$ cat config.mk
export PLATFORM = asap7
export DESIGN_NAME = spin_readout
export DESIGN_NICKNAME = d
export VERILOG_FILES = /design/src/rtl/spin_readout_pkg.sv /design/src/rtl/spin_readout_sync_2ff.sv /design/src/rtl/spin_readout.sv
export SDC_FILE = /design/constraint.sdc
export NUM_CORES = 1
export LEC_CHECK = 0
export ABC_AREA = 1
export BUFFER_PORTS_ARGS = -buffer_cell BUFx2_ASAP7_75t_R
export CORE_MARGIN = 1
export CORE_UTILIZATION = 57
export CORNER = TC
export DETAILED_ROUTE_END_ITERATION = 7
export PLACE_DENSITY = 0.8
export SKIP_LAST_GASP = 1
export SLEW_MARGIN = 0
export SYNTH_ARGS = -nofsm -noshare
export SYNTH_HDL_FRONTEND = slang
export SYNTH_SLANG_ARGS = --single-unit
$ cat constraint.sdc
# times in ps, capacitances in fF
create_clock -name clk -period 350 [get_ports clk]
set_input_delay 52.5 -clock clk [delete_from_list [all_inputs] [get_ports clk]]
set_output_delay 52.5 -clock clk [all_outputs]
set_load 0.5 [all_outputs]
$ cat src/rtl/spin_readout_pkg.sv
// Shared constants for the spin readout block: FSM encoding, synchronizer depth
// and a small helper for "zero means one" cycle lengths.
package spin_readout_pkg;

  localparam int SYNC_DEPTH = 2;

  localparam logic [2:0] ST_IDLE   = 3'd0;
  localparam logic [2:0] ST_HOLD   = 3'd1;
  localparam logic [2:0] ST_RUN    = 3'd2;
  localparam logic [2:0] ST_SAMPLE = 3'd3;
  localparam logic [2:0] ST_DONE   = 3'd4;

  function automatic logic [31:0] at_least_one(input logic [31:0] n);
    return (n == 32'd0) ? 32'd1 : n;
  endfunction

endpackage

$ cat src/rtl/spin_readout_sync_2ff.sv
// Multi-flop synchronizer for one asynchronous bit; depth comes from the package.
module sync_2ff
  import spin_readout_pkg::*;
(
  input  logic clk,
  input  logic rst_n,
  input  logic d,
  output logic q
);

  logic [SYNC_DEPTH-1:0] stage_d;
  logic [SYNC_DEPTH-1:0] stage_q;

  always_comb begin
    stage_d = {stage_q[SYNC_DEPTH-2:0], d};
  end

  always_ff @(posedge clk or negedge rst_n) begin
    if (!rst_n) stage_q <= '0;
    else        stage_q <= stage_d;
  end

  assign q = stage_q[SYNC_DEPTH-1];

endmodule

$ cat src/rtl/spin_readout.sv
// Anneal-and-read controller: resets the oscillator array, lets it settle, then
// counts per-spin phase mismatches against the reference and decides spin values.
module spin_readout
  import spin_readout_pkg::*;
#(
  parameter int NUM_SPINS = 8,
  parameter int CNT_W     = 16
) (
  input  logic                         clk,
  input  logic                         axi_rstn,
  input  logic                         start,
  input  logic [15:0]                  rst_cycles,
  input  logic [31:0]                  run_cycles,
  input  logic [CNT_W-1:0]             sample_cycles,
  input  logic                         ref_in,
  input  logic [NUM_SPINS-1:0]         phase_in,
  input  logic [$clog2(NUM_SPINS)-1:0] rd_idx,
  output logic                         ising_rstn,
  output logic                         busy,
  output logic                         done,
  output logic [NUM_SPINS-1:0]         spins,
  output logic [31:0]                  rdata
);

  logic                 ref_s;
  logic [NUM_SPINS-1:0] phase_s;

  sync_2ff u_sync_ref (.clk(clk), .rst_n(axi_rstn), .d(ref_in), .q(ref_s));

  for (genvar g = 0; g < NUM_SPINS; g++) begin : g_sync
    sync_2ff u_sync (.clk(clk), .rst_n(axi_rstn), .d(phase_in[g]), .q(phase_s[g]));
  end

  logic [2:0]           state_d, state_q;
  logic [31:0]          cyc_d, cyc_q;
  logic [31:0]          run_len_d, run_len_q;
  logic [CNT_W-1:0]     sample_len_d, sample_len_q;
  logic [NUM_SPINS-1:0] spins_d, spins_q;
  logic [CNT_W-1:0]     cnt_d [NUM_SPINS];
  logic [CNT_W-1:0]     cnt_q [NUM_SPINS];
  logic [31:0]          rdata_d, rdata_q;

  // cyc_q counts down the remaining cycles of the current phase; 1 means last cycle
  always_comb begin
    state_d      = state_q;
    cyc_d        = cyc_q;
    run_len_d    = run_len_q;
    sample_len_d = sample_len_q;
    spins_d      = spins_q;
    cnt_d        = cnt_q;

    case (state_q)
      ST_IDLE, ST_DONE: begin
        if (start) begin
          state_d      = ST_HOLD;
          cyc_d        = at_least_one({16'd0, rst_cycles});
          run_len_d    = at_least_one(run_cycles);
          sample_len_d = (sample_cycles == '0) ? CNT_W'(1) : sample_cycles;
          spins_d      = '0;
          for (int i = 0; i < NUM_SPINS; i++) cnt_d[i] = '0;
        end
      end
      ST_HOLD: begin
        if (cyc_q == 32'd1) begin
          state_d = ST_RUN;
          cyc_d   = run_len_q;
        end else begin
          cyc_d = cyc_q - 32'd1;
        end
      end
      ST_RUN: begin
        if (cyc_q == 32'd1) begin
          state_d = ST_SAMPLE;
          cyc_d   = 32'(sample_len_q);
        end else begin
          cyc_d = cyc_q - 32'd1;
        end
      end
      ST_SAMPLE: begin
        for (int i = 0; i < NUM_SPINS; i++) begin
          if ((phase_s[i] != ref_s) && (cnt_q[i] != '1)) cnt_d[i] = cnt_q[i] + CNT_W'(1);
        end
        // The decision includes the final window cycle, so it uses the next counter values
        if (cyc_q == 32'd1) begin
          state_d = ST_DONE;
          for (int i = 0; i < NUM_SPINS; i++) begin
            spins_d[i] = ({cnt_d[i], 1'b0} > {1'b0, sample_len_q});
          end
        end else begin
          cyc_d = cyc_q - 32'd1;
        end
      end
      default: state_d = ST_IDLE;
    endcase

    rdata_d = (32'(rd_idx) < NUM_SPINS) ? 32'(cnt_q[rd_idx]) : 32'd0;
  end

  always_ff @(posedge clk or negedge axi_rstn) begin
    if (!axi_rstn) begin
      state_q      <= ST_IDLE;
      cyc_q        <= '0;
      run_len_q    <= '0;
      sample_len_q <= '0;
      spins_q      <= '0;
      rdata_q      <= '0;
      for (int i = 0; i < NUM_SPINS; i++) cnt_q[i] <= '0;
    end else begin
      state_q      <= state_d;
      cyc_q        <= cyc_d;
      run_len_q    <= run_len_d;
      sample_len_q <= sample_len_d;
      spins_q      <= spins_d;
      rdata_q      <= rdata_d;
      for (int i = 0; i < NUM_SPINS; i++) cnt_q[i] <= cnt_d[i];
    end
  end

  assign busy       = (state_q == ST_HOLD) || (state_q == ST_RUN) || (state_q == ST_SAMPLE);
  assign ising_rstn = (state_q != ST_IDLE) && (state_q != ST_HOLD);
  assign done       = (state_q == ST_DONE);
  assign spins      = spins_q;
  assign rdata      = rdata_q;

endmodule
# Yosys cells after proc, flatten, opt, wreduce, memory -nomap -nowiden
# Cells that the tools add are included.
# Widths: inputs -> output; s select.
# op_classes
n_mux	37
addsub	9
eq_ne	27
bitwise	1
n_lt_le_gt_ge	9
n_reduce_logical	24
# op_table
op	n
$mux 16	20
$pmux 128 s2	1
$mux 32	5
$gt 17x16->1	8
$add 16x1->16 const B	8
$mux 128	1
$ne 16x16->1 const B	8
$pmux 32 s4	1
$bmux 16 s3	1
$eq 32x1->1 const B	1
$logic_not 16->1	2
$logic_not 32->1	1
$sub 32x1->32 const B	1
$mux 8	2
$pmux 8 s2	1
$mux 3	4
$pmux 3 s4	1
$ne 2x2->1 const B	5
$logic_and 1x1->1	9
$ne 1x1->1	8
$eq 3x2->1 const B	2
$reduce_and 3->1	2
$ge 4x4->1 const B	1
$not 3->4	1
other kinds (11)	13
# word_totals
out_inout_bits	43
regBits	253

# Longest topological paths before layout
# Gate-level depths: netlist of the first run.
# depth
word_depth	7
depth_mapped	16
ltp_nobuf	16

# Modules after synthesis
# From an unflattened synthesis of the first run, not the netlist that was laid out.
# unflattened
cells_unflattened	2447
hier_area_um2	307.667
# modules_own_cells
module	area_each_um2	cells_each	seq_area_each_um2	n_inst
spin_readout	299.138	2402	89.084	1
sync_2ff	0.948	5	0.758	9

# Worst setup path before layout of the first run
# OpenSTA, ideal clock, no wires.
# synth_path
path_kind	register to register
start	register cnt_q[16] in the netlist's numbering
end	register spins_q[6] (netlist: spins[6])
period_less_slack_ps	398.8
path_stages_with_launch	14
arrival_time_ps	371.2
slack_ps	-48.8
path_cell_list	DFFASRHQNx1 -> NOR2x2 -> NAND2x1 -> NOR2x1 -> AOI21x1 -> BUFx6f -> NAND3x2 -> XOR2x2 -> NAND2x1 -> AOI21x1 -> AOI21x1 -> OAI21x1 -> AOI21x1 -> OAI21x1
# synth_via
elab_chain_len	7
elab_cells_between_ends	8
classes_between	add/sub (1); order compare (1); eq/ne (1); mux (4); reduce/logical (1)
# synth_lines
item	line	rtl
from (decl)	spin_readout.sv:40	logic [CNT_W-1:0] cnt_q [NUM_SPINS];
parallel branches: the longest is 2 deep, another holds $add 16x1->16	-	
$mux 16 *	spin_readout.sv:81	if ((phase_s[i] != ref_s) && (cnt_q[i] != '1)) cnt_d[i] = cnt_q[i] + CNT_W'(1);
$mux 16 *	spin_readout.sv:52	case (state_q)
$gt 17x16->1 *	spin_readout.sv:87	spins_d[i] = ({cnt_d[i], 1'b0} > {1'b0, sample_len_q});
$mux 8 *	spin_readout.sv:84	if (cyc_q == 32'd1) begin
$pmux 8 s2 *	spin_readout.sv:52	
to (signal assigned)	spin_readout.sv:113	spins_q <= spins_d;
to (decl)	spin_readout.sv:38	logic [NUM_SPINS-1:0] spins_d, spins_q;
# Every way passes the cells marked *. The select of a mux whose other input is x is not followed.
# A chain may end at the register's enable or synchronous reset.

# Final worst setup path of the first run
# layout_path
start	register u_sync_ref.stage_q[1]
end	register spins_q[5] (netlist: spins[5])
# layout_via
elab_chain_len	7
# layout_lines
item	line	rtl
from (decl)	spin_readout_sync_2ff.sv:12	logic [SYNC_DEPTH-1:0] stage_q;
from (signal assigned)	spin_readout_sync_2ff.sv:20	else stage_q <= stage_d;
$ne 1x1->1	spin_readout.sv:81	
$logic_and 1x1->1	spin_readout.sv:81	
$mux 16	spin_readout.sv:81	
$mux 16	spin_readout.sv:52	
$gt 17x16->1	spin_readout.sv:87	
$mux 8	spin_readout.sv:84	
$pmux 8 s2	spin_readout.sv:52	
# Every way passes these cells. The select of a mux whose other input is x is not followed.

==> results of run 1 <==
-- logic make-up after synthesis --
| family | synth area share |
|---|---|
| xor gates and xnor gates | 0.0591 |
| DFF | 0.318 |
| adders and majority gates | 0.00174 |
| AOI/OAI and AO/OA | 0.280 |
| other | 0.000290 |
| buffers and inverters | 0.0754 |
| and+or+nand+nor | 0.266 |
-- synthesized netlist by cell type (all sizes together) --
cell and n:
NOR2 332, INV 260, DFFASRHQN 253, AO21 251
NAND2 235, OAI21 160, BUF 143, AOI21 121
XOR2 100, AND2 87, NAND3 67, OAI22 57
AO22 50, OA21 44, AO32 38, AND3 33
AOI22 23, AND4 15, NOR3 13, OR3 12
XNOR2 11, OR2 10, OR5 9, OR4 8
AOI221 6, AND5 4, MAJ 4, AOI211 3
OA211 3, AO221 2, OA22 2, TIEHI 1
TIELO 1
-- through the flow --
stage	setup TNS [ps]	utilization	setup WS, ps
2_1_floorplan	-250	-	-42.0
3_3_place_gp	-132	0.677	-24.5
3_5_place_dp	-172	0.677	-28.7
4_1_cts	-130	0.714	-25.5
5_1_grt	-314	0.720	-42.0
6_report	-202	0.720	-33.4
-- worst min-delay path: stages --
cell,delay (ps)
BUFx2_ASAP7_75t_R,15
BUFx2_ASAP7_75t_R,18
AO21x1_ASAP7_75t_R,21
-- cell type report --
cell class / count / area [µm²]
multi-input cells: 1700 / 186
fillers: 2457 / 146
flip-flops and latches: 253 / 95.9
repair buffers: 664 / 58.0
tie cells: 269 / 11.8
inverters: 260 / 11.6
clock buffers: 23 / 6.18
well taps: 168 / 4.90
clock inverters: 5 / 0.700
-- how the worst min path moves through the flow --
stage | from | slack, ps | end
floorplan | axi_rstn | 31 | cnt_q[0]$_DFFE_PN0P_
global placement | g_sync[6].u_sync.stage_q[0]$_DFF_PN0_ | 47 | g_sync[6].u_sync.stage_q[1]$_DFF_PN0_
detailed placement | g_sync[0].u_sync.stage_q[0]$_DFF_PN0_ | 47 | g_sync[0].u_sync.stage_q[1]$_DFF_PN0_
CTS | rst_cycles[4] | 0.1 | cyc_q[4]$_DFFE_PN0P_
global route | sample_cycles[5] | 0.1 | sample_len_q[5]$_DFFE_PN0P_
finish | sample_cycles[3] | 4 | sample_len_q[3]$_DFFE_PN0P_
-- layer usage --
metal,up-vias,track usage,wire length (µm)
M3,2254,0.347,4260
M6,0,0,3
M2,13600,0.351,2370
M7,-,0,0
M5,2,0.0213,178
M4,175,0.0386,1350
M1,9212,-,-
-- report_power, final --
group / internal, mW / switching, mW / leakage (nW)
logic: 1.11 / 1.64 / 272
registers: 0.883 / 0.157 / 39.1
clock network: 0.380 / 0.333 / 10.3
total: 2.37 / 2.13 / 321
-- flip-flops by register name, summed over array words and instances (netlist names) --
name                   flops
state_q                    3
sample_len_q              16
cnt_q                    128
run_len_q                 32
spins                      8
cyc_q                     32
g_sync.u_sync.stage_q     16
u_sync_ref.stage_q         2
rdata                     16
-- layout by cell type (no fill, tap or decap), types with 23 or more instances in the layout --
cell	n
AOI21x1_ASAP7_75t_R	121
BUFx3_ASAP7_75t_R	392
BUFx6f_ASAP7_75t_R	47
AO21x1_ASAP7_75t_R	251
BUFx2_ASAP7_75t_R	222
NAND2x1_ASAP7_75t_R	214
OAI22x1_ASAP7_75t_R	57
AO32x1_ASAP7_75t_R	38
NAND3x1_ASAP7_75t_R	58
OA21x2_ASAP7_75t_R	44
INVx1_ASAP7_75t_R	247
AO22x1_ASAP7_75t_R	50
AND3x1_ASAP7_75t_R	32
XOR2x2_ASAP7_75t_R	97
AOI22x1_ASAP7_75t_R	23
DFFASRHQNx1_ASAP7_75t_R	253
NOR2x1_ASAP7_75t_R	311
TIEHIx1_ASAP7_75t_R	253
AND2x2_ASAP7_75t_R	83
OAI21x1_ASAP7_75t_R	160
-- repair_timing --
item	4_1_cts	5_1_grt
gates resized for setup	20	8
pin swaps	50	51
hold buffers	115	3
setup endpoints to repair	8	14
hold endpoints to repair	104	3
setup buffers	24	27
==> impl_results.rst, run 1 <==
.. list-table::
   :header-rows: 1

   * - Metric
     - Value
   * - HPWL after detailed placement
     - slightly below 6 mm
   * - Number of remaining DRC errors
     - 0
   * - Pins over their slew limit
     - 0
   * - Crit path cell chain
     - BUFx6f -> BUFx6f -> XNOR2x2 -> AOI21x1 -> BUFx6f -> XOR2x2 -> NOR2x1 -> AOI21x1 -> OAI21x1 -> NAND3x1 -> NAND2x1 -> AOI21x1 -> OAI21x1
   * - Share of final-layout standard cells stronger than drive strength 1
     - 0.320
   * - Cell count after synthesis
     - around 2400
   * - Worst path max stage delay
     - ~60 ps
   * - Number of DRC markers in iteration 0
     - approximately 490
   * - Total power density per cell area
     - approximately 12000 nW/µm²
   * - Max FO, Critical Path
     - 9
   * - Synthesis-to-finish area growth
     - 24.1%
   * - Horiz. Die Dim
     - about 25 µm
   * - Clk sink count
     - 253
   * - Final-layout worst hold slack
     - between 3 and 4 ps
   * - Via density
     - approximately 7.6
   * - Termination of the worst setup path
     - spins[5]$_DFFE_PN0P_
   * - Crit path max-delay cell type
     - DFFASRHQNx1_ASAP7_75t_R
   * - Count of warnings emitted by yosys
     - 1
   * - Synth cell types
     - 41
   * - Routed WL per cell
     - approximately 2.4 µm
   * - Largest vdd supply drop
     - roughly 7.3 mV
   * - Startpoint Class
     - flip-flop
   * - Fraction of the yosys area taken by sequential cells
     - 0.318
   * - Depth of the most critical reg-to-reg path
     - 13
   * - Number of global-route vias before repair
     - 23200
   * - Number of cells on the critical path
     - 13
   * - Instance area at placement
     - 352 µm²
   * - Final Setup Violations
     - 10
   * - Global-route wire length before repair
     - about 12 mm
   * - Setup slack, reg-to-reg
     - -33 ps
   * - Aggregate global routing overflow
     - 0
   * - Transition time at the pin with the least slew margin
     - slightly above 200 ps
   * - Number of H-tree branching levels
     - 1
   * - Die outline area
     - roughly 630 µm²
   * - Top-area cell type share of the netlist area
     - 0.318
   * - Bufs and invs on worst path
     - 3
   * - Clock tree from TritonCTS
     - built
   * - Gp weighted congestion
     - 0.639
   * - Number of primary I/O pins
     - around 120
   * - Launching instance or port of the critical path
     - u_sync_ref.stage_q[1]$_DFF_PN0_
   * - Cell types with the largest area share after synthesis
     - DFFASRHQNx1_ASAP7_75t_R (32%), NOR2x1_ASAP7_75t_R (9.3%), AO21x1_ASAP7_75t_R (7.3%)
   * - Clock tree root driver cell
     - BUFx8_ASAP7_75t_R
   * - Crit path time final
     - between 300 and 400 ps
   * - TritonCTS Buffers
     - 17
   * - Fmax
     - between 2000 and 3000 MHz
   * - Ratio of final minimum period to clock period
     - 1.10
   * - Critical Path End Type
     - flip-flop
   * - Run status
     - finished with violations
   * - Wire length reported by the detailed router
     - a little over 8 mm
   * - Failing checks
     - negative setup slack
   * - Final cell count without fillers
     - ~3300
   * - Max clock buf depth
     - 3
   * - Chip Height
     - about 25 µm
   * - Max capacitance violation total
     - 0
   * - Number of nets in the final layout
     - roughly 3200
   * - Clock-pin slew of the registers on the worst-case setup and hold paths
     - around 19 ps
   * - Data arrival time of the worst path
     - ~450 ps
   * - Launch point of the worst reg-to-reg path
     - u_sync_ref.stage_q[1]$_DFF_PN0_
   * - Final Cell Area
     - between 300 and 400 µm²
   * - GRT Resource Usage Total
     - 0.157
   * - Critical register-to-register path endpoint
     - spins[5]$_DFFE_PN0P_
   * - Max-Slew Margin vs Limit
     - 0.356
   * - Critical Path RT
     - approximately 410 ps
   * - Number of I/O port buffers
     - between 100 and 150
   * - Clock Latency Late Sink
     - 89 ps
   * - Core area
     - around 520 µm²
   * - Hold WC Path Type
     - input pin to flip-flop
   * - Cell family contributing the most delay on the critical path
     - compound AO/OA/AOI/OAI gates
   * - Post-Synthesis Mean Instance Area
     - around 0.13 µm²
   * - Maximum number of pins on one net before global-route repair
     - 66
   * - Number of register bits inferred by synthesis
     - around 250
   * - Final antenna-violating net count
     - 0
   * - Vias post-DR
     - about 25000
   * - Overall Power
     - between 4 and 5 mW
   * - Library cell occupying the most area in the post-synthesis netlist
     - DFFASRHQNx1_ASAP7_75t_R
   * - Post-Synthesis Cell Area
     - around 300 µm²
   * - Hold path depth
     - 3
   * - Kind of critical path
     - flip-flop to flip-flop
   * - Ant diodes
     - 0
   * - Placed instance count
     - ~3100
   * - Maximum clock skew at final layout
     - 8.36 ps
   * - Crit path setup slack, layout
     - -33.4 ps
   * - Leakage component of the power
     - roughly 320 nW
   * - Unrepaired setup endpoints after global routing
     - true
   * - Initial core utilization
     - 0.580
   * - Number of iterations in the first detailed-routing pass
     - 4
   * - Count of standard-cell rows
     - 84
   * - Final hold vios
     - 0
Power figures use the tool's default switching activity.
==> run 2: changes to the inputs <==
==> constraint.sdc (replaced) <==
# times in ps, capacitances in fF
create_clock -name clk -period 350 [get_ports clk]
set_input_delay 17.5 -clock clk [delete_from_list [all_inputs] [get_ports clk]]
set_output_delay 17.5 -clock clk [all_outputs]
set_load 0.5 [all_outputs]
==> impl_results.rst, run 2 (synthesized netlist as in run 1, its figures left out) <==
.. list-table::
   :header-rows: 1

   * - Metric
     - Value
   * - Run status
     - finished with violations
   * - Failing checks
     - negative setup slack
   * - Data arrival time of the worst path
     - 441 ps (-6 ps)
   * - Chip Height
     - 25.0 µm (unchanged)
   * - Switching portion of total power
     - 0.476 (+0.00238)
   * - Max clock buf depth
     - 3 (unchanged)
   * - Total power density per cell area
     - 12100 nW/µm² (+0.92%)
   * - Number of nets in the final layout
     - 3382 (+4.3%)
   * - Kind of critical path
     - flip-flop to flip-flop
   * - Max FO, Critical Path
     - 7 (-2)
   * - Startpoint Class
     - flip-flop
   * - Leakage component of the power
     - 328 nW (+2.0%)
   * - Clock-pin slew of the registers on the worst-case setup and hold paths
     - 16 ps (-2 ps)
   * - Number of DRC markers in iteration 0
     - 589 (+20%)
   * - Maximum number of pins on one net before global-route repair
     - 102 (+55%)
   * - Largest registers
     - cnt_q x128, cyc_q x32, run_len_q x32
   * - Combinational Power Share
     - 0.626 (+0.016)
   * - Final Cell Area
     - 384 µm² (+2.4%)
   * - Horiz. Die Dim
     - 25.0 µm (unchanged)
   * - Most frequent standard cell in the layout excluding fill and tap cells
     - BUFx3_ASAP7_75t_R
   * - Largest vdd supply drop
     - 7.54 mV (+3.6%)
   * - Crit path cell chain
     - BUFx6f -> XNOR2x2 -> AOI21x1 -> NAND2x2 -> XOR2x2 -> NOR2x1 -> INVx1 -> OAI21x1 -> NAND2x1 -> OAI21x1 -> NOR2x1 -> OAI21x1 -> NAND2x1
   * - GRT Resource Usage Total
     - 0.165 (+0.00813)
   * - Number of I/O port buffers
     - 105 (unchanged)
   * - Sequential cell area
     - 95.9 µm² (unchanged)
   * - Number of H-tree branching levels
     - 1 (unchanged)
   * - Max capacitance violation total
     - 0 (unchanged)
   * - Count of filler cells inserted in the layout
     - 2346 (-4.5%)
   * - Routed WL per cell
     - 2.51 µm (+2.9%)
   * - Die outline area
     - 626 µm² (unchanged)
   * - Worst path max stage delay
     - 63 ps (+3 ps)
   * - Via density
     - 7.57 (+0.16%)
   * - Aggregate global routing overflow
     - 0 (unchanged)
   * - Number of global-route vias before repair
     - 24200 (+4.3%)
   * - Final hold vios
     - 0 (unchanged)
   * - Clock tree root driver cell
     - BUFx8_ASAP7_75t_R
   * - Crit path max-delay cell type
     - DFFASRHQNx1_ASAP7_75t_R
   * - Critical Path End Type
     - flip-flop
   * - Bufs and invs on worst path
     - 2 (-1)
   * - Clk sink count
     - 253 (unchanged)
   * - Combined area of the multi-input logic cells
     - 186 µm² (+0.21%)
   * - Share of final-layout standard cells stronger than drive strength 1
     - 0.351 (+0.0316)
   * - Register containing the most flip-flops in the final layout
     - cnt_q
   * - Pre-CTS setup slack
     - -27.1 ps (+1.62 ps)
   * - Wire length reported by the detailed router
     - 8.75 mm (+7.2%)
   * - Layout Utilization
     - 0.737 (+0.0176)
   * - Transition time at the pin with the least slew margin
     - 270 ps (+64.2 ps)
   * - HPWL after detailed placement
     - 5.93 mm (-0.58%)
   * - Unrepaired setup endpoints after global routing
     - true
   * - Final-layout worst hold slack
     - 5.09 ps (+1.57 ps)
   * - Initial core utilization
     - 0.580 (unchanged)
   * - Hold WC Path Type
     - input pin to flip-flop
   * - Placed instance count
     - 3142 (-0.095%)
   * - Crit path setup slack, layout
     - -23.4 ps (+10.0 ps)
   * - Number of remaining DRC errors
     - 0 (unchanged)
   * - Crit path time final
     - 373 ps (-10.0 ps)
   * - Clock tree from TritonCTS
     - built
   * - Clock Latency Late Sink
     - 89 ps (about the same)
   * - Core area
     - 521 µm² (unchanged)
   * - Synthesis-to-finish area growth
     - 27.1%
   * - Int Pwr
     - 2.44 mW (+2.9%)
   * - Most prevalent standard cell on the critical path
     - OAI21x1_ASAP7_75t_R
   * - Ratio of final minimum period to clock period
     - 1.07 (-0.0286)
   * - Vias post-DR
     - 26300 (+4.3%)
   * - Maximum clock skew at final layout
     - 9.22 ps (+0.863 ps)
   * - Fmax
     - 2680 MHz (+2.7%)
   * - Number of iterations in the first detailed-routing pass
     - 4 (unchanged)
   * - Gp weighted congestion
     - 0.639 (about the same)
   * - Count of standard-cell rows
     - 84 (unchanged)
   * - Critical Path RT
     - 418 ps (+4 ps)
   * - Ant diodes
     - 0 (unchanged)
   * - Switching power total
     - 2.22 mW (+3.9%)
   * - Global-route wire length before repair
     - 13.0 mm (+5.1%)
   * - Number of primary I/O pins
     - 122 (unchanged)
   * - Instance area at placement
     - 352 µm² (-0.12%)
   * - Final antenna-violating net count
     - 0 (unchanged)
   * - TritonCTS Buffers
     - 17 (unchanged)
   * - Cell family contributing the most delay on the critical path
     - XOR/XNOR gates
   * - Final Setup Violations
     - 13 (+3)
   * - Proportion of power drawn by the clock network
     - 0.148 (-0.010)
   * - Pins over their slew limit
     - 0 (unchanged)
   * - Commonest cells after routing, fill and taps aside
     - BUFx3_ASAP7_75t_R (388), BUFx2_ASAP7_75t_R (377), NOR2x1_ASAP7_75t_R (308), DFFASRHQNx1_ASAP7_75t_R (253), TIEHIx1_ASAP7_75t_R (253)
   * - Flip-flop count of the largest register, all copies and words added
     - 128 (unchanged)
   * - Sequential power share
     - 0.226 (-0.005)
   * - Max-Slew Margin vs Limit
     - 0.156 (-0.201)
   * - Final cell count without fillers
     - 3481 (+4.2%)
-- run 2: path summary, 6_finish.rpt --
path | start | end | slack [ps] | cells past startpoint
worst min register to register | g_sync[1].u_sync.stage_q[0]$_DFF_PN0_ | g_sync[1].u_sync.stage_q[1]$_DFF_PN0_ | 46 | 1
worst max register to register | u_sync_ref.stage_q[1]$_DFF_PN0_ | spins[7]$_DFFE_PN0P_ | -23 | 13
max in group asynchronous | axi_rstn | run_len_q[30]$_DFFE_PN0P_ | 167 | 7
min in group asynchronous | axi_rstn | spins[4]$_DFFE_PN0P_ | 8 | 6
worst max-delay path | u_sync_ref.stage_q[1]$_DFF_PN0_ | spins[7]$_DFFE_PN0P_ | -23 | 13
worst min-delay path | rst_cycles[4] | cyc_q[4]$_DFFE_PN0P_ | 5 | 6
-- run 2: final cells by class --
| class | count | share of cell area |
|---|---|---|
| timing repair buffer | 802 | 0.175 |
| sequential | 253 | 0.250 |
| multi-input combinational | 1700 | 0.485 |
| tie | 269 | 0.0307 |
| tap | 168 | 0.0128 |
| clock inverter | 4 | 0.000950 |
| inverter | 260 | 0.0303 |
| clock buffer | 25 | 0.0155 |
-- run 2: per-stage QoR --
step	setup TNS, ps	total power, mW
3_5_place_dp	-163	3.70
6_report	-169	4.65
4_1_cts	-140	4.53
5_1_grt	-264	4.76
2_1_floorplan	-250	3.13
3_3_place_gp	-126	3.66
-- run 2: repair_timing --
item / 4_1_cts / 5_1_grt
setup buffers: 14 / 28
hold endpoints to repair: 269 / 4
resized for setup: 15 / 24
pin swaps: 20 / 48
hold buffers: 264 / 4
gates cloned: 0 / 0
endpoints found under the setup margin: 8 / 21
-- run 2: worst min-delay path: cells and delay by family --
family                 cells  cell delay, ps
buffers and inverters      3              52
AOI/OAI and AO/OA          3              37
-- run 2: power by group through the flow --
stage / clock (mW) / combinational (mW) / sequential (mW)
finish: 0.689 / 2.91 / 1.05
global route: 0.707 / 2.99 / 1.06
global placement: 0 / 2.61 / 1.05
detailed placement: 0 / 2.65 / 1.05
floorplan: 0 / 2.08 / 1.05
CTS: 0.682 / 2.81 / 1.04
-- run 2: metal layers --
metal	routed length, µm	track usage	vias to the layer above
M6	0	0	0
M4	1410	0.0412	262
M1	-	-	9489
M5	318	0.0367	2
M7	0	0	-
M2	2450	0.358	14100
M3	4560	0.363	2460
==> run 3: changes to the inputs <==
--- a/config.mk
+++ b/config.mk
@@ -5,13 +5,12 @@
 export SDC_FILE = /design/constraint.sdc
 export NUM_CORES = 1
 export LEC_CHECK = 0
-export ABC_AREA = 1
 export BUFFER_PORTS_ARGS = -buffer_cell BUFx2_ASAP7_75t_R
 export CORE_MARGIN = 1
-export CORE_UTILIZATION = 57
+export CORE_UTILIZATION = 56
 export CORNER = TC
 export DETAILED_ROUTE_END_ITERATION = 7
-export PLACE_DENSITY = 0.8
+export PLACE_DENSITY = 0.79
 export SKIP_LAST_GASP = 1
 export SLEW_MARGIN = 0
 export SYNTH_ARGS = -nofsm -noshare
==> impl_results.rst, run 3 <==
.. list-table::
   :header-rows: 1

   * - Metric
     - Value
   * - Depth of the most critical reg-to-reg path
     - 11 (-2)
   * - Ratio of final minimum period to clock period
     - 1.19 (+0.120)
   * - Flip-flop count of the largest register, all copies and words added
     - 128 (unchanged)
   * - Number of primary I/O pins
     - 122 (unchanged)
   * - Commonest cells after routing, fill and taps aside
     - BUFx3_ASAP7_75t_R (379), BUFx2_ASAP7_75t_R (347), AO21x1_ASAP7_75t_R (293), DFFASRHQNx1_ASAP7_75t_R (253), TIEHIx1_ASAP7_75t_R (253)
   * - HPWL after detailed placement
     - 5.97 mm (+0.78%)
   * - Number of DRC markers in iteration 0
     - 941 (+60%)
   * - Setup slack, reg-to-reg
     - -65 ps (-42 ps)
   * - Transition time at the pin with the least slew margin
     - 294 ps (+23.4 ps)
   * - Global-route wire length before repair
     - 12.7 mm (-2.2%)
   * - Vias post-DR
     - 26900 (+2.0%)
   * - Kind of critical path
     - flip-flop to flip-flop
   * - Horiz. Die Dim
     - 24.7 µm (-1.1%)
   * - Instance area at placement
     - 337 µm² (-4.1%)
   * - Launching instance or port of the critical path
     - u_sync_ref.stage_q[1]$_DFF_PN0_
   * - Hold WC Path Type
     - input pin to flip-flop
   * - Initial core utilization
     - 0.569 (-0.0105)
   * - Data arrival time of the worst path
     - 494 ps (+53 ps)
   * - Top-area cell type share of the netlist area
     - 0.331 (+0.0137)
   * - Critical register-to-register path endpoint
     - spins[2]$_DFFE_PN0P_
   * - Maximum number of pins on one net before global-route repair
     - 105 (+2.9%)
   * - Most frequently used cell type in the post-synthesis netlist
     - AO21x1_ASAP7_75t_R
   * - Max-Slew Margin vs Limit
     - 0.0827 (-0.0730)
   * - Fmax
     - 2410 MHz (-10%)
   * - Routed WL per cell
     - 2.61 µm (+3.8%)
   * - Core area
     - 508 µm² (-2.4%)
   * - Share of final-layout standard cells stronger than drive strength 1
     - 0.407 (+0.0556)
   * - Number of register bits inferred by synthesis
     - 253 (unchanged)
   * - Maximum clock skew at final layout
     - 10.2 ps (+0.943 ps)
   * - Ant diodes
     - 0 (unchanged)
   * - Hold path depth
     - 5 (-1)
   * - GRT Resource Usage Total
     - 0.162 (-0.00308)
   * - Failing checks
     - negative setup slack
   * - Largest vdd supply drop
     - 7.03 mV (-6.7%)
   * - Critical Path End Type
     - flip-flop
   * - Clock Latency Late Sink
     - 91 ps (about the same)
   * - Clk sink count
     - 253 (unchanged)
   * - Max capacitance violation total
     - 0 (unchanged)
   * - Number of nets in the final layout
     - 3186 (-5.8%)
   * - Pins over their slew limit
     - 0 (unchanged)
   * - Final Cell Area
     - 365 µm² (-4.9%)
   * - Register containing the most flip-flops in the final layout
     - cnt_q
   * - TritonCTS Buffers
     - 17 (unchanged)
   * - Launch point of the worst reg-to-reg path
     - u_sync_ref.stage_q[1]$_DFF_PN0_
   * - Count of warnings emitted by yosys
     - 1 (unchanged)
   * - Layout Utilization
     - 0.718 (-0.0194)
   * - Chip Height
     - 24.7 µm (-1.1%)
   * - Asr flop ratio synth
     - 1.00 (unchanged)
   * - Post-Synthesis Mean Instance Area
     - 0.130 µm² (+1.7%)
   * - Critical Path RT
     - 428 ps (+11 ps)
   * - Unrepaired setup endpoints after global routing
     - true
   * - Number of remaining DRC errors
     - 0 (unchanged)
   * - Gp weighted congestion
     - 0.642 (+0.45%)
   * - Aggregate global routing overflow
     - 0 (unchanged)
   * - Final-layout worst hold slack
     - 2.60 ps (-2.49 ps)
   * - Startpoint Class
     - flip-flop
   * - Fraction of the yosys area taken by sequential cells
     - 0.331 (+0.0137)
   * - Final antenna-violating net count
     - 0 (unchanged)
   * - Final TNS setup
     - -518 ps (-349 ps)
   * - Wire length reported by the detailed router
     - 8.57 mm (-2.1%)
   * - Run status
     - finished with violations
   * - Via density
     - 8.18 (+8.1%)
   * - Most frequent standard cell in the layout excluding fill and tap cells
     - BUFx3_ASAP7_75t_R
   * - Cell count after synthesis
     - 2222 (-5.8%)
   * - Final hold vios
     - 0 (unchanged)
   * - Max FO, Critical Path
     - 9 (+2)
   * - Number of I/O port buffers
     - 105 (unchanged)
   * - Die outline area
     - 612 µm² (-2.2%)
   * - Count of standard-cell rows
     - 83 (-1.2%)
   * - Crit path time final
     - 415 ps (+42.1 ps)
   * - Clock tree from TritonCTS
     - built
   * - Number of iterations in the first detailed-routing pass
     - 5 (+1)
   * - Crit path setup slack, layout
     - -65.5 ps (-42.1 ps)
   * - Final Setup Violations
     - 22 (+9)
   * - Library cell occupying the most area in the post-synthesis netlist
     - DFFASRHQNx1_ASAP7_75t_R
   * - Largest registers
     - cnt_q x128, cyc_q x32, run_len_q x32
   * - Number of global-route vias before repair
     - 23600 (-2.4%)
   * - Synthesis-to-finish area growth
     - 26.1%
   * - Main flop type after synthesis
     - DFFASRHQNx1_ASAP7_75t_R
   * - Synth cell types
     - 54 (+32%)
   * - Post-Synthesis Cell Area
     - 289 µm² (-4.1%)
   * - Hold Path End
     - run_len_q[13]$_DFFE_PN0P_
   * - Source of the worst hold timing path
     - run_cycles[13]
   * - Number of H-tree branching levels
     - 1 (unchanged)
   * - Leakage component of the power
     - 337 nW (+2.8%)
   * - Top cell types by occurrence after synthesis
     - AO21x1_ASAP7_75t_R (295), DFFASRHQNx1_ASAP7_75t_R (253), INVx1_ASAP7_75t_R (205), BUFx2_ASAP7_75t_R (150), NAND2x1_ASAP7_75t_R (122)
   * - Clock-pin slew of the registers on the worst-case setup and hold paths
     - 18 ps (about the same)
   * - Cell types with the largest area share after synthesis
     - DFFASRHQNx1_ASAP7_75t_R (33%), AO21x1_ASAP7_75t_R (8.9%), XNOR2x2_ASAP7_75t_R (5.1%)
   * - Clock tree root driver cell
     - BUFx8_ASAP7_75t_R
   * - Max clock buf depth
     - 3 (unchanged)
   * - Total power density per cell area
     - 7680 nW/µm² (-37%)
[run 3: cell types whose count changed in the layout (fill, tap and decap cells not counted), sizes merged, moves of 85 or more]
cell and delta:
OA211 +85, OAI21 -109, OR3 +94, AOI21 -86, NAND2 -113, NOR2 -232
[run 3: metrics by stage]
step / setup WS, ps / power (mW) / std cells
2_1_floorplan: -73.8 / 1.68 / 2489
5_1_grt: -71.6 / 2.87 / 3284
4_1_cts: -59.7 / 2.75 / 3265
6_report: -65.5 / 2.80 / 3284
3_5_place_dp: -57.0 / 1.98 / 2983
3_3_place_gp: -53.6 / 1.96 / 2983
[run 3: how the worst max path moves through the flow]
stage	endpoint	slack, ps
after detailed placement	spins[2]$_DFFE_PN0P_	-57
final	spins[2]$_DFFE_PN0P_	-65
after CTS	spins[2]$_DFFE_PN0P_	-60
after global placement	spins[2]$_DFFE_PN0P_	-54
after global routing	spins[2]$_DFFE_PN0P_	-72
after floorplan	spins[7]$_DFFE_PN0P_	-74
[run 3: power breakdown]
part | switching (mW) | leakage, nW | internal (mW) | total [mW]
sequential | 0.106 | 38.8 | 0.736 | 0.842
combinational | 0.604 | 288 | 0.651 | 1.26
clock | 0.337 | 10.0 | 0.369 | 0.706
[run 3: kinds of logic (layout without fill, tap and decap cells)]
group / count (synthesis) / count (layout) / synth area share
flip-flops: 253 / 253 / 0.331
other: 2 / 269 / 0.000302
buffers and inverters: 379 / 1007 / 0.0790
adder cells (fa/ha/maj): 28 / 28 / 0.0127
AO/OA/AOI/OAI: 731 / 732 / 0.278
AND/OR/NAND/NOR: 712 / 712 / 0.234
XOR/XNOR: 117 / 117 / 0.0650
[run 3: timing repair]
action                                 4_1_cts  5_1_grt
hold buffers                               239        3
setup buffers                               11       14
endpoints found under the hold margin      195        3
gates cloned                                 2        2
setup endpoints to repair                   31       40
pin swaps                                   24       18
[run 3: layout make-up]
| type | instances | area (µm²) |
|---|---|---|
| tap | 166 | 4.84 |
| fill | 2494 | 143 |
| sequential | 253 | 95.9 |
| tie | 269 | 11.8 |
| timing repair buffer | 772 | 65.4 |
| clock inverter | 7 | 0.642 |
| multi-input combinational | 1589 | 171 |
| clock buffer | 23 | 6.02 |
| inverter | 205 | 8.98 |
[run 3: layer usage]
layer	vias up	global-route usage	routed length (µm)
M1	9454	-	-
M2	14200	0.362	2460
M3	2866	0.346	4320
M4	299	0.0387	1430
M5	10	0.0420	348
M6	0	0	8
M7	-	0	0
[run 3: worst max-delay path, stage by stage (launching register included)]
cell and delay, ps:
DFFASRHQNx1_ASAP7_75t_R 58, BUFx6f_ASAP7_75t_R 27, XNOR2x2_ASAP7_75t_R 39, OR2x2_ASAP7_75t_R 31, OR5x1_ASAP7_75t_R 57, BUFx3_ASAP7_75t_R 29, OR4x1_ASAP7_75t_R 45, NAND2x1_ASAP7_75t_R 14
AO21x1_ASAP7_75t_R 24, OR5x1_ASAP7_75t_R 27, AOI221x1_ASAP7_75t_R 19, OA21x2_ASAP7_75t_R 29
